<file path="config.mk">
export PLATFORM = ihp-sg13g2
export DESIGN_NAME = pipe_stage_reg
export DESIGN_NICKNAME = d
export VERILOG_FILES = /design/src/rtl/pipe_pkg.sv /design/src/rtl/pipe_skid_entry.sv /design/src/rtl/pipe_stage_reg.sv
export SDC_FILE = /design/constraint.sdc
export NUM_CORES = 1
export LEC_CHECK = 0
export ABC_AREA = 1
export BUFFER_PORTS_ARGS = -buffer_cell sg13g2_buf_4
export CORE_MARGIN = 17
export CORE_UTILIZATION = 50
export DETAILED_ROUTE_END_ITERATION = 10
export PLACE_DENSITY_LB_ADDON = 0.25
export SYNTH_ARGS = -nofsm -noshare
export SYNTH_HDL_FRONTEND = slang
export SYNTH_SLANG_ARGS = --single-unit
</file>
<file path="constraint.sdc">
create_clock -name clk -period 1.2 [get_ports clk]
set_input_delay 0.24 -clock clk [delete_from_list [all_inputs] [get_ports clk]]
set_output_delay 0.24 -clock clk [all_outputs]
set_load 0.02 [all_outputs]
</file>
<file path="src/rtl/pipe_pkg.sv">
// -----------------------------------------------------------------------------
// pipe_pkg
//   Shared definitions for the generic pipeline stage register:
//   - per-stage control/data vector layouts (packed structs) and their widths
//   - stage occupancy state enum used by pipe_stage_reg
// -----------------------------------------------------------------------------
package pipe_pkg;

  // Decoded control vector carried from operand fetch onwards.
  typedef struct packed {
    logic        is_wb;
    logic        is_ld;
    logic        is_st;
    logic        is_beq;
    logic        is_bgt;
    logic        is_ubranch;
    logic        is_ret;
    logic        is_call;
    logic [11:0] alu_sig;
    logic [3:0]  rd;
  } ctrl_t;

  typedef struct packed {
    logic [31:0] pc;
    logic [31:0] inst;
  } if_of_data_t;

  typedef struct packed {
    logic [31:0] pc;
    logic [31:0] inst;
    logic [31:0] immx;
    logic [31:0] op1;
    logic [31:0] op2;
  } of_alu_data_t;

  typedef struct packed {
    logic [31:0] pc;
    logic [31:0] alu_result;
    logic [31:0] op2;
    logic [31:0] inst;
  } alu_ma_data_t;

  typedef struct packed {
    logic [31:0] pc;
    logic [31:0] alu_result;
    logic [31:0] ld_result;
    logic [31:0] inst;
  } ma_rw_data_t;

  // Fetch has no decoded control yet; one spare bit keeps the vector non-empty.
  localparam int unsigned IF_OF_CTRL_W  = 1;
  localparam int unsigned IF_OF_DATA_W  = $bits(if_of_data_t);
  localparam int unsigned OF_ALU_CTRL_W = $bits(ctrl_t);
  localparam int unsigned OF_ALU_DATA_W = $bits(of_alu_data_t);
  localparam int unsigned ALU_MA_CTRL_W = $bits(ctrl_t);
  localparam int unsigned ALU_MA_DATA_W = $bits(alu_ma_data_t);
  localparam int unsigned MA_RW_CTRL_W  = $bits(ctrl_t);
  localparam int unsigned MA_RW_DATA_W  = $bits(ma_rw_data_t);

  // Number of entries held by the stage; SKID only exists with the skid entry.
  typedef enum logic [1:0] {
    EMPTY = 2'd0,
    FULL  = 2'd1,
    SKID  = 2'd2
  } stage_state_e;

endpackage : pipe_pkg

</file>
<file path="src/rtl/pipe_skid_entry.sv">
// -----------------------------------------------------------------------------
// pipe_skid_entry
//   One valid + control + data register with clear and load. Used both as the
//   main (output) entry and as the skid entry of pipe_stage_reg.
//   Clear has priority over load. Control is always zeroed on clear; data is
//   zeroed only when ZERO_DATA is set, otherwise it is held to save toggling.
//
// Ports:
//   clk, rst_n       clock, asynchronous active-low reset
//   clr_i            invalidate the entry (flush / bubble)
//   load_i           capture ctrl_i/data_i and mark the entry valid
//   ctrl_i, data_i   payload to capture
//   valid_o          entry holds a valid payload
//   ctrl_o, data_o   registered payload
// -----------------------------------------------------------------------------
module pipe_skid_entry
  import pipe_pkg::*;
#(
  parameter int unsigned CTRL_W    = 24,
  parameter int unsigned DATA_W    = 160,
  parameter bit          ZERO_DATA = 1'b1
) (
  input  logic              clk,
  input  logic              rst_n,
  input  logic              clr_i,
  input  logic              load_i,
  input  logic [CTRL_W-1:0] ctrl_i,
  input  logic [DATA_W-1:0] data_i,
  output logic              valid_o,
  output logic [CTRL_W-1:0] ctrl_o,
  output logic [DATA_W-1:0] data_o
);

  logic              valid_q;
  logic [CTRL_W-1:0] ctrl_q;
  logic [DATA_W-1:0] data_q;

  // NOTE: the payload is reset too (not just valid) because downstream stages
  // decode ctrl/data directly and must see all-zero after reset.
  always_ff @(posedge clk or negedge rst_n) begin
    if (!rst_n) begin
      // NOTE: non-blocking assignments for every register so all state
      // updates see pre-edge values, independent of statement order.
      valid_q <= 1'b0;
      ctrl_q  <= '0;
      data_q  <= '0;
    end else if (clr_i) begin
      valid_q <= 1'b0;
      ctrl_q  <= '0;
      if (ZERO_DATA) data_q <= '0;
    end else if (load_i) begin
      valid_q <= 1'b1;
      ctrl_q  <= ctrl_i;
      data_q  <= data_i;
    end
  end

  assign valid_o = valid_q;
  assign ctrl_o  = ctrl_q;
  assign data_o  = data_q;

endmodule : pipe_skid_entry

</file>
<file path="src/rtl/pipe_stage_reg.sv">
// -----------------------------------------------------------------------------
// pipe_stage_reg
//   Generic valid/ready pipeline stage register carrying a control vector and a
//   data vector with one cycle of latency. Flush (branch taken) empties the
//   stage and has priority over stall, accept and pop. Stall blocks upstream
//   acceptance but the held entry may still drain.
//
//   Optional macro PIPE_STAGE_SKID_EN adds a skid entry so in_ready no longer
//   depends combinationally on out_ready. Without it the stage holds at most
//   one entry and in_ready = ~stall & (~out_valid | out_ready).
//
// Ports:
//   clk, rst_n              clock, asynchronous active-low reset
//   flush                   kill all held entries
//   stall                   hazard-unit freeze of upstream acceptance
//   in_valid/in_ready       upstream handshake
//   in_ctrl, in_data        upstream payload
//   out_valid/out_ready     downstream handshake
//   out_ctrl, out_data      registered payload (ctrl is zero whenever invalid)
//   occupancy               registered number of valid entries
// -----------------------------------------------------------------------------
module pipe_stage_reg
  import pipe_pkg::*;
#(
  parameter int unsigned CTRL_W             = 24,
  parameter int unsigned DATA_W             = 160,
  parameter bit          ZERO_DATA_ON_FLUSH = 1'b1
) (
  input  logic              clk,
  input  logic              rst_n,
  input  logic              flush,
  input  logic              stall,
  input  logic              in_valid,
  output logic              in_ready,
  input  logic [CTRL_W-1:0] in_ctrl,
  input  logic [DATA_W-1:0] in_data,
  output logic              out_valid,
  input  logic              out_ready,
  output logic [CTRL_W-1:0] out_ctrl,
  output logic [DATA_W-1:0] out_data,
  output logic [1:0]        occupancy
);

  stage_state_e      state_q;
  logic [1:0]        occ_q;
  logic              accept;
  logic              pop;
  logic              main_clr;
  logic              main_load;
  logic [CTRL_W-1:0] main_ctrl_d;
  logic [DATA_W-1:0] main_data_d;

  assign accept = in_valid & in_ready;
  assign pop    = out_valid & out_ready;

`ifdef PIPE_STAGE_SKID_EN
  logic              skid_valid;
  logic [CTRL_W-1:0] skid_ctrl;
  logic [DATA_W-1:0] skid_data;
  logic              skid_clr;
  logic              skid_load;

  // Ready comes only from registered state plus the stall input.
  assign in_ready = ~skid_valid & ~stall;

  always_comb begin
    // NOTE: every always_comb output gets a default first so no path through
    // the case leaves it unassigned (which would infer a latch).
    main_clr    = flush;
    main_load   = 1'b0;
    skid_clr    = flush;
    skid_load   = 1'b0;
    main_ctrl_d = in_ctrl;
    main_data_d = in_data;
    if (!flush) begin
      unique case (state_q)
        EMPTY: main_load = accept;
        FULL: begin
          if (pop) begin
            main_load = accept;
            main_clr  = ~accept;
          end else begin
            skid_load = accept;
          end
        end
        SKID: begin
          // in_ready is low here, so the skid entry is the only source.
          if (pop) begin
            main_load   = 1'b1;
            main_ctrl_d = skid_ctrl;
            main_data_d = skid_data;
            skid_clr    = 1'b1;
          end
        end
        default: begin
          main_clr = 1'b1;
          skid_clr = 1'b1;
        end
      endcase
    end
  end

  pipe_skid_entry #(
    .CTRL_W    (CTRL_W),
    .DATA_W    (DATA_W),
    .ZERO_DATA (ZERO_DATA_ON_FLUSH)
  ) u_skid (
    .clk     (clk),
    .rst_n   (rst_n),
    .clr_i   (skid_clr),
    .load_i  (skid_load),
    .ctrl_i  (in_ctrl),
    .data_i  (in_data),
    .valid_o (skid_valid),
    .ctrl_o  (skid_ctrl),
    .data_o  (skid_data)
  );
`else
  assign in_ready = ~stall & (~out_valid | out_ready);

  always_comb begin
    main_clr    = flush;
    main_load   = 1'b0;
    main_ctrl_d = in_ctrl;
    main_data_d = in_data;
    if (!flush) begin
      unique case (state_q)
        EMPTY: main_load = accept;
        FULL: begin
          // Popping without a replacement leaves a bubble.
          if (pop) begin
            main_load = accept;
            main_clr  = ~accept;
          end
        end
        default: main_clr = 1'b1;
      endcase
    end
  end
`endif

  pipe_skid_entry #(
    .CTRL_W    (CTRL_W),
    .DATA_W    (DATA_W),
    .ZERO_DATA (ZERO_DATA_ON_FLUSH)
  ) u_main (
    .clk     (clk),
    .rst_n   (rst_n),
    .clr_i   (main_clr),
    .load_i  (main_load),
    .ctrl_i  (main_ctrl_d),
    .data_i  (main_data_d),
    .valid_o (out_valid),
    .ctrl_o  (out_ctrl),
    .data_o  (out_data)
  );

  // Occupancy state machine; occupancy is registered alongside the state.
  always_ff @(posedge clk or negedge rst_n) begin
    if (!rst_n) begin
      state_q <= EMPTY;
      occ_q   <= 2'd0;
    end else if (flush) begin
      state_q <= EMPTY;
      occ_q   <= 2'd0;
    end else begin
      unique case (state_q)
        EMPTY: begin
          if (accept) begin
            state_q <= FULL;
            occ_q   <= 2'd1;
          end
        end
        FULL: begin
          if (pop && !accept) begin
            state_q <= EMPTY;
            occ_q   <= 2'd0;
          end
`ifdef PIPE_STAGE_SKID_EN
          else if (!pop && accept) begin
            state_q <= SKID;
            occ_q   <= 2'd2;
          end
`endif
        end
`ifdef PIPE_STAGE_SKID_EN
        SKID: begin
          if (pop) begin
            state_q <= FULL;
            occ_q   <= 2'd1;
          end
        end
`endif
        default: begin
          state_q <= EMPTY;
          occ_q   <= 2'd0;
        end
      endcase
    end
  end

  assign occupancy = occ_q;

endmodule : pipe_stage_reg

</file>
### Yosys cells after proc, flatten, opt, wreduce, memory -nomap -nowiden

Index checks and enable logic that the tools add are counted.

* input bits: 190
* logic and storage cells: 35
* output and inout bits: 188
* register bits after elaboration: 187

* equal/unequal tests: 3
* bitwise gates (word level): 7
* reduce and logical (&&, ||, !) cells: 5
* mux-type cells: 16

Operator list (count)
* two-way mux 160 bit: 2
* two-way mux 24 bit: 2
* two-way mux 1 bit: 6
* two-way mux 2 bit: 3
* inequality test 3 bit, second input constant: 2
* one-hot mux 1 bit (2 select lines): 2
* one-hot mux 2 bit (2 select lines): 1
* bitwise AND 1 bit: 3
* NOT 1 bit: 3
* == test 2 x 1 -> 1 bit, second input constant: 1
* logical NOT 2 bit: 1
* AND reduction 2 bit: 1
* nonzero test 2 bit: 1
* logical AND 1 bit: 1
* logical NOT 1 bit: 1
* bitwise OR 1 bit: 1

### Longest topological paths before layout

Gate-level depths: netlist of the first run.

* depth in word-level cells: 9
* gate-level depth with buffers: 9
* mapped depth without buffers: 6

### Hierarchy

Synthesis of the first run repeated with hierarchy kept, for this count alone.

* cells, all modules: 826
* area total of the unflattened synthesis: 15206.5 um^2

By module, submodules not included
* pipe_skid_entry: sequential area each 9062.9 um^2, cells an instance 803, instances 1, area each 14974.2 um^2
* pipe_stage_reg: sequential area each 49.0 um^2, cells an instance 23, instances 1, area each 232.2 um^2

### Worst setup path before layout of the first run

OpenSTA, ideal clock, no wires.

* path kind: register to register
* start: register u_main.valid_q, in the netlist u_main.valid_o
* end: register u_main.ctrl_q[9], in the netlist u_main.ctrl_o[9]
* path buffers: 3
* setup slack: 0.283 ns
* library setup time: 0.118 ns
* cell stages (with the launch flop): 8
* data arrival time: 0.799 ns
* clock period less this slack: 0.917 ns
* required time: 1.082 ns
* cell sequence: dfrbpq_1 > nand2_2 > a21oi_2 > buf_8 > buf_8 > buf_4 > nand3_1 > nand2_1

* word-level cells in the longest chain between the ends: 9
* elaborated cells on any way between the ends: 14
* classes of those cells: 7 x mux; 6 x bitwise; 1 x reduce/logical

Ends and longest elaborated chain
* from (decl): RTL line pipe_skid_entry.sv:34 `logic valid_q;`
* from (signal assigned): RTL line pipe_skid_entry.sv:44 `valid_q <= 1'b0;`
* from (signal assigned): RTL line pipe_skid_entry.sv:48 `valid_q <= 1'b0;`
* from (signal assigned): RTL line pipe_skid_entry.sv:52 `valid_q <= 1'b1;`
* NOT 1 bit: RTL line pipe_stage_reg.sv:119 `assign in_ready = ~stall & (~out_valid | out_ready);`
* bitwise OR 1 bit: RTL line pipe_stage_reg.sv:119
* bitwise AND 1 bit: RTL line pipe_stage_reg.sv:119
* bitwise AND 1 bit: RTL line pipe_stage_reg.sv:53 `assign accept = in_valid & in_ready;`
* NOT 1 bit: RTL line pipe_stage_reg.sv:133 `main_clr = ~accept;`
* two-way mux 1 bit: RTL line pipe_stage_reg.sv:131 `if (pop) begin`
* one-hot mux 1 bit (2 select lines): RTL line pipe_stage_reg.sv:127 `unique case (state_q)`
* two-way mux 1 bit: RTL line pipe_stage_reg.sv:126 `if (!flush) begin`
* two-way mux 24 bit or nonzero test 2 bit (tied branches)
* to (signal assigned): RTL line pipe_skid_entry.sv:53 `ctrl_q <= ctrl_i;`
* to (decl): RTL line pipe_skid_entry.sv:35 `logic [CTRL_W-1:0] ctrl_q;`

Several ways; a longest one is shown, not always the timed one.
A chain may end at the register's enable or synchronous reset.

### Worst setup path after layout of the first run

* start: input port flush
* end: register u_main.data_q[9], in the netlist u_main.data_o[9]

* word-level cells in the longest chain between the ends: 2
* elaborated cells on any way between the ends: 4
* classes of those cells: 3 x mux; 1 x reduce/logical

Ends and longest elaborated chain
* from (decl): RTL line pipe_stage_reg.sv:31 `input logic flush,`
* two-way mux 1 bit: RTL line pipe_stage_reg.sv:126
* two-way mux 160 bit or nonzero test 2 bit (tied branches)
* to (signal assigned): RTL line pipe_skid_entry.sv:54 `data_q <= data_i;`
* to (decl): RTL line pipe_skid_entry.sv:36 `logic [DATA_W-1:0] data_q;`

Several ways; a longest one is shown, not always the timed one.

==> metrics.cfg, run 1 <==
[final_layout]
seq_area_sq_um = 9110
final_common_cell = buf_4
final_nets = 1587
diodes = 0
multi_input_area_sq_um = 4800
syn_to_final_growth_pct = 49.7
fill_cells = 1227
mostFrequentLayoutCells = buf_4 (399), nand3_1 (369), nand2_1 (186)
instances_no_fill = 1401
drive_gt1_share_pct = 37.5

[pwr]
p_switching_mw = 2.93
ir_drop_mv = 20.0
powerDensity_nw_per_um2 = 712
finalPower_mw = 16.6
p_leak_nw = 702
p_sw_share_pct = 17.6
power_frac_seq_pct = 53.6
p_int_mw = 13.7
combPwrFrac_pct = 11.1
pwr-share-clk_pct = 35.3

[place]
dp_hpwl_um = 34300
dp_cells = 1334
io_buffers = 376
post-place-ws_ns = -0.127
routabilityCongestion = 0.606

[floorplanning]
io_pins = 378
coreArea_sq_um = 30600
rows = 46
dieHeight_um = 211
num_tap_cells = 0
die_area_sq_um = 44400
initial_utilization_pct = 51.0
die_w_um = 211

[global_routing]
grt_pass1_vias = 8583
gr-total-overflow = 0
antenna_found_initial = 0
grt_pass1_wl_um = 64300
grt_usage_pct = 12.7
grt_max_degree = 17

[drt]
firstDrtPassIters = 5
drc = 0
first_iter_violations = 399
wl_per_cell_um = 30.7
ant_nets = 0
wirelength_um = 43000
vias = 8171
vias_per_cell = 5.83

[job]
drv_cap = 0

[hold_path]
min_path_type = input pin to register
worstHoldEndpoint = u_main.ctrl_o[18]
min_path_cells = 3
hp-start = in_ctrl[18]

[sta]
fin_hold_ws_ns = 0.0419
fin_crit_sh_pct = 96.8
rsz0062_at_grt = no
fin_crit_ns = 1.16
tightestPinTransition_ns = 0.243
slew_viol_final = 0
slew-limit-headroom_pct = 90.3
finClkSkew_ns = 0.00533
drv_fanout = 1
final_hold_viol_count = 0
setup_violations = 0
max_freq_mhz = 861
fin_ws_ns = 0.0389

[clocking]
cts-root-buf = buf_8
numCtsBuffers = 49
cts_tree = built
htreeDepth = 5
cts_buffer_depth = 3
clock_latency_ns = 0.37
clkSinkCount = 186
clk_pin_slew_ns = 0.03

[setup_path]
cp_max_fo = 8
arrival_ns = 1.41
endpoint_kind = register
r2r_cells = 7
crit_type = input pin to register
r2r_end = u_main.data_o[38]
cp.required_ns = 1.45
r2r_slack_ns = 0.08
r2r-start = occupancy[0]
start_kind = input pin

[yosys]
synth_nets = 1032
synth_seq_cells = 186
synth.yosys.seq_area_share_pct = 58.3
syn_area_sq_um = 15600
avgSynthCellArea_sq_um = 18.5
netlist_instances = 842
ys_warn_count = 1
synth_cell_types = 17

[outcome]
outcome = finished, violations left
violations = max-fanout violations

## sequential cells by signal, summed over array words and instances (netlist names)
register,count
u_main.valid_o,1
occupancy,1
u_main.ctrl_o,24
u_main.data_o,160
## critical path: stages
cell and delay, ns:
dlygate4sd3_1 0.38, buf_4 0.10, a21oi_2 0.15, buf_8 0.13
buf_8 0.08, buf_2 0.12, buf_1 0.09, nand3_1 0.08
nand2_1 0.04
## kinds of logic (layout without fill, tap and decap cells)
logic type             Yosys count  in the layout  synth area share [%]
AND/OR/NAND/NOR                561            561                  30.5
flip-flops                     186            186                  58.3
buffers and inverters           91            650                  10.9
AO/OA/AOI/OAI                    3              3                 0.244
other                            1              1                0.0465
## layout make-up
type	instances	area share (%)
multi-input combinational	564	20.5
inverter	6	0.155
sequential	186	39.0
tie	1	0.0310
clock buffer	49	6.43
clock inverter	6	0.140
timing repair buffer	589	33.7
## routing by layer
metal	GRT usage (%)	wire length, um	vias up
Metal3	19.9	19200	201
Metal4	0.359	1380	5
Metal2	31.9	22400	3817
Metal5	0	29	-
Metal1	-	-	4148
## what timing repair did
item / in CTS / in global routing
pin swaps: 0 / 0
resized for setup: 3 / 5
setup buffers: 0 / 0
hold buffers: 11 / 1
endpoints found under the hold margin: 11 / 1
setup endpoints to repair: 3 / 21
## through the flow
step | TNS [ns] | area [sq um] | utilization [%]
after floorplan | 0 | 15600 | -
after global placement | 0 | 21600 | 70.4
after detailed placement | -1.36 | 21600 | 70.6
after CTS | 0 | 23300 | 76.2
after global routing | 0 | 23400 | 76.3
final | 0 | 23400 | 76.3
## power by group through the flow
stage / combinational (mW) / clock, mW / sequential [mW]
2_1_floorplan: 0.608 / 0 / 9.13
3_3_place_gp: 1.77 / 0 / 8.97
3_5_place_dp: 1.80 / 0 / 8.98
4_1_cts: 1.84 / 5.94 / 8.91
5_1_grt: 1.96 / 6.19 / 8.93
6_report: 1.85 / 5.88 / 8.92
## cells in the mapped netlist
cell type	number	area share, %
a21oi_1	1	0.058
buf_2	14	0.81
buf_4	40	3.7
buf_8	19	2.9
inv_2	2	0.093
nand2_2	2	0.14
nand4_1	1	0.070
nand3_1	369	21
nor2_1	2	0.093
nor3_2	1	0.10
inv_1	4	0.14
buf_16	11	3.2
buf_1	1	0.046
dfrbpq_1	186	58
tielo	1	0.046
a21oi_2	2	0.19
nand2_1	186	8.6
## worst max-delay path by stage
stage	from	to	slack (ns)	cells after the start
after detailed placement	out_ready	u_main.data_o[0]	-0.13	10
final	flush	u_main.data_o[9]	0.04	9
after global routing	flush	u_main.ctrl_o[7]	0.0001	7
after floorplan	u_main.valid_o	u_main.ctrl_o[9]	0.28	7
after global placement	out_ready	u_main.data_o[43]	0.02	10
after CTS	u_main.valid_o	u_main.data_o[139]	0.02	8
Power figures use the tool's default switching activity.
==> run 2, diff against run 1 <==
Settings changed: REMOVE_ABC_BUFFERS set to 1.
==> metrics.cfg, run 2 (same netlist as run 1, synthesis figures left out) <==
[sta]
rsz0062_at_grt = no
fin_crit_sh_pct = 93.0
tightestPinTransition_ns = 0.241
fin_ws_ns = 0.0842
slew-limit-headroom_pct = 90.4
fin_crit_ns = 1.12
drv_fanout = 1
finalSetupTns_ns = 0
finClkSkew_ns = 0.00599
final_hold_viol_count = 0
max_freq_mhz = 896
setup_violations = 0
slew_viol_final = 0

[setup_path]
start_kind = register
r2r_slack_ns = 0.08
arrival_ns = 1.36
cp_max_fo = 8
endpoint_kind = register
r2r_end = u_main.data_o[124]
r2r_cells = 7
crit_type = register to register
cp.required_ns = 1.45
r2r-start = occupancy[0]

[floorplanning]
rows = 46
coreArea_sq_um = 30600
initial_utilization_pct = 51.0
io_pins = 378
die_w_um = 211
num_tap_cells = 0
die_area_sq_um = 44400
dieHeight_um = 211

[job]
drv_cap = 0

[clocking]
clkSinkCount = 186
clk_pin_slew_ns = 0.03
cts_tree = built
cts-root-buf = buf_8
numCtsBuffers = 49
htreeDepth = 5
cts_buffer_depth = 3
clock_latency_ns = 0.37
postCtsSetupBuffers = 0

[drt]
firstDrtPassIters = 4
drc = 0
ant_nets = 0
wl_per_cell_um = 30.4
vias = 7943
routed-wl-metal3_um = 18700
wl_metal4_um = 1210
vias_per_cell = 5.75
first_iter_violations = 418
drt-metal2-wl_um = 22100
wirelength_um = 42000

[final_layout]
fin_util_pct = 75.4
instances_no_fill = 1382
final_common_cell = buf_4
multi_input_area_sq_um = 4800
mostFrequentLayoutCells = buf_4 (386), nand3_1 (369), nand2_1 (186)
seq_area_sq_um = 9110
drive_gt1_share_pct = 38.1
diodes = 0
final_nets = 1568
syn_to_final_growth_pct = 47.8
fill_cells = 1263
final_area_sq_um = 23100
largest_reg_flops = 160

[place]
dp_cells = 1326
placed_area_sq_um = 21500
routabilityCongestion = 0.595
io_buffers = 376
dp_hpwl_um = 34200
post-place-ws_ns = -0.0163

[hold_path]
min_path_type = input pin to register
min_path_cells = 3
hp-start = in_data[10]
worstHoldEndpoint = u_main.data_o[10]

[global_routing]
grt_pass1_vias = 8349
gr-total-overflow = 0
grt_max_degree = 17
grt_usage_pct = 12.5
antenna_found_initial = 0
grt_pass1_wl_um = 62900

[pwr]
p_leak_nw = 712
powerDensity_nw_per_um2 = 719
ir_drop_mv = 9.21

[outcome]
outcome = finished, violations left
violations = max-fanout violations

## run 2: cell types whose count changed in the layout (fill, tap and decap cells not counted)
| cell | previous run | this run |
|---|---|---|
| buf_1 | 109 | 99 |
| buf_2 | 36 | 50 |
| buf_4 | 399 | 386 |
| buf_8 | 66 | 67 |
| dlygate4sd3_1 | 12 | 1 |
## run 2: cell type report
| class | instances | share of cell area [%] |
|---|---|---|
| clock buffers | 49 | 6.52 |
| tie cells | 1 | 0.0314 |
| clock inverters | 6 | 0.141 |
| multi-input cells | 564 | 20.8 |
| flip-flops and latches | 186 | 39.5 |
| inverters | 6 | 0.157 |
| repair buffers | 570 | 32.9 |
## run 2: report_power, final
part	switching [mW]	internal [mW]
Combinational	0.872	0.924
Clock	1.91	3.97
Sequential	0.121	8.79
## run 2: worst max path at each step
| stage | start | to | slack [ns] | cells after the start |
|---|---|---|---|---|
| 6_report | occupancy[0] | u_main.data_o[124] | 0.08 | 7 |
| 4_1_cts | u_main.valid_o | in_ready | 0.04 | 4 |
| 2_1_floorplan | occupancy[0] | u_main.ctrl_o[0] | -3.73 | 4 |
| 3_3_place_gp | out_ready | u_main.data_o[136] | 0.03 | 8 |
| 5_1_grt | occupancy[0] | u_main.data_o[124] | 0.01 | 7 |
| 3_5_place_dp | out_ready | u_main.data_o[55] | -0.02 | 10 |
## run 2: timing repair
action | CTS | global route
gates resized for setup | 0 | 4
endpoints found under the hold margin | 1 | 0
endpoints found under the setup margin | 0 | 20
hold buffers | 1 | 0
## run 2: worst max-delay path, cell delays in order, from the launching register on
cell and delay [ns]:
dfrbpq_1 0.26, inv_1 0.06, nand4_1 0.07, buf_4 0.12, buf_4 0.12, buf_1 0.17
nand3_1 0.14, nand2_1 0.06
## run 2: through the flow
stage               hold slack, ns  total power, mW
global route                0.0118             17.1
finish                      0.0384             16.6
floorplan                    0.296             9.50
detailed placement           0.285             10.8
global placement             0.282             10.7
CTS                         0.0134             16.6
## run 2: metal layers
layer / share of wire [%] / track usage [%] / up-vias
Metal1: - / - / 4113
Metal2: 53 / 31.5 / 3641
Metal3: 45 / 19.6 / 187
Metal4: 2.9 / 0.309 / 2
Metal5: 0.0095 / 0 / -
==> run 3, diff against run 2 <==
Settings changed: BUFFER_PORTS_ARGS -buffer_cell sg13g2_buf_4 to -buffer_cell sg13g2_buf_2.
==> metrics.cfg, run 3 (same netlist as run 1, synthesis figures left out) <==
[sta]
finClkSkew_ns = 0.00381
drv_fanout = 1
tightestPinTransition_ns = 0.244
fin_crit_ns = 1.14
fin_crit_sh_pct = 95.4
fin_ws_ns = 0.0554
final_hold_viol_count = 0
fin_hold_ws_ns = 0.0440
slew-limit-headroom_pct = 90.3
max_freq_mhz = 874
slew_viol_final = 0
setup_violations = 0

[setup_path]
endpoint_kind = register
worst_path_max_delay_cell = dfrbpq_2
crit_chain = nand2_2 > inv_2 > nor3_2 > buf_8 > buf_4 > buf_2 > buf_1 > nand3_1 > nand2_1
crit_type = register to register
cp.required_ns = 1.45
start_kind = register
cp_max_fo = 8
cpPeakStageDelay_ns = 0.20
arrival_ns = 1.39

[floorplanning]
die_area_sq_um = 44400
rows = 46
num_tap_cells = 0
coreArea_sq_um = 30600
io_pins = 378
die_w_um = 211
initial_utilization_pct = 51.0
dieHeight_um = 211

[global_routing]
grt_max_degree = 17
gr-total-overflow = 0
grt_pass1_wl_um = 60300
grt_pass1_vias = 8362
grt_usage_pct = 11.8
antenna_found_initial = 0

[pwr]
powerDensity_nw_per_um2 = 774
ir_drop_mv = 9.93
p_leak_nw = 766

[place]
routabilityCongestion = 0.598
dp_hpwl_um = 32800
io_buffers = 376
post-place-ws_ns = -0.362

[final_layout]
diodes = 0
fill_cells = 1450
multi_input_area_sq_um = 4800
syn_to_final_growth_pct = 35.4
final_common_cell = buf_2
mostFrequentLayoutCells = buf_2 (418), nand3_1 (369), nand2_1 (186)
drive_gt1_share_pct = 38.4
seq_area_sq_um = 9110
final_nets = 1569
largest_reg_flops = 160

[drt]
routed-wl-metal3_um = 18400
wirelength_um = 40600
ant_nets = 0
firstDrtPassIters = 4
drc = 0
wl_metal4_um = 550
wl_per_cell_um = 29.4
first_iter_violations = 304
vias = 7873
vias_per_cell = 5.69
drt-metal2-wl_um = 21600

[job]
drv_cap = 0

[clocking]
numCtsBuffers = 49
clkSinkCount = 186
cts_tree = built
cts_buffer_depth = 3
clk_pin_slew_ns = 0.03
htreeDepth = 5
cts-root-buf = buf_8
clock_latency_ns = 0.37

[outcome]
outcome = finished, violations left
violations = max-fanout violations

[hold_path]
min_path_type = input pin to register

run 3: cell count changes in the layout (fill, tap and decap cells not counted), sizes merged:
| cell | change |
|---|---|
| buf | +1 |
run 3: per-stage QoR:
stage	utilization [%]	std cells	power (mW)	area [sq um]	TNS (ns)
after global routing	69.0	1383	16.8	21100	-0.00831
after CTS	68.7	1379	16.4	21000	0
final	69.0	1383	16.4	21100	0
after global placement	63.4	1316	10.4	19400	-0.202
after detailed placement	63.6	1322	10.5	19500	-18.09
after floorplan	-	757	9.50	14000	-691.63
run 3: layout make-up:
cell class | instances | area share, %
clock buffers | 49 | 7.11
repair buffers | 571 | 26.7
clock inverters | 6 | 0.154
tie cells | 1 | 0.0343
flip-flops and latches | 186 | 43.1
inverters | 6 | 0.172
multi-input cells | 564 | 22.7
run 3: timing repair:
| item | CTS | global route |
|---|---|---|
| hold buffers | 1 | 0 |
| endpoints found under the setup margin | 81 | 61 |
| setup buffers | 2 | 4 |
| pin swaps | 1 | 3 |
| endpoints found under the hold margin | 1 | 0 |
| gates resized for setup | 6 | 12 |
run 3: power breakdown:
part           total, mW  internal, mW  switching (mW)
clock network       5.91          3.97            1.94
registers           8.91          8.79           0.116
logic               1.54         0.680           0.858
total               16.4          13.4            2.92
run 3: final timing paths:
kind,startpoint,endpoint,slack [ns],cells past startpoint
worst max-delay path,u_main.valid_o,u_main.data_o[28],0.06,9
worst min-delay path,in_data[130],u_main.data_o[130],0.04,3
worst max register to register,u_main.valid_o,u_main.data_o[28],0.06,9
worst min register to register,u_main.data_o[75],u_main.data_o[75],0.29,2
max in group asynchronous,rst_n,u_main.data_o[49],0.57,3
min in group asynchronous,rst_n,u_main.data_o[103],0.22,2
run 3: metal layers:
layer / vias to the layer above / GRT usage [%] / part of all wire [%]
Metal5: - / 0 / 0.14
Metal4: 2 / 0 / 1.4
Metal3: 113 / 19.4 / 45
Metal2: 3645 / 28.8 / 53
Metal1: 4113 / - / -
run 3: critical path: cells and delay by family, from the launching register on:
kind / cells / cell delay, ns
buf+inv: 5 / 0.49
simple gates: 4 / 0.33
flops: 1 / 0.20
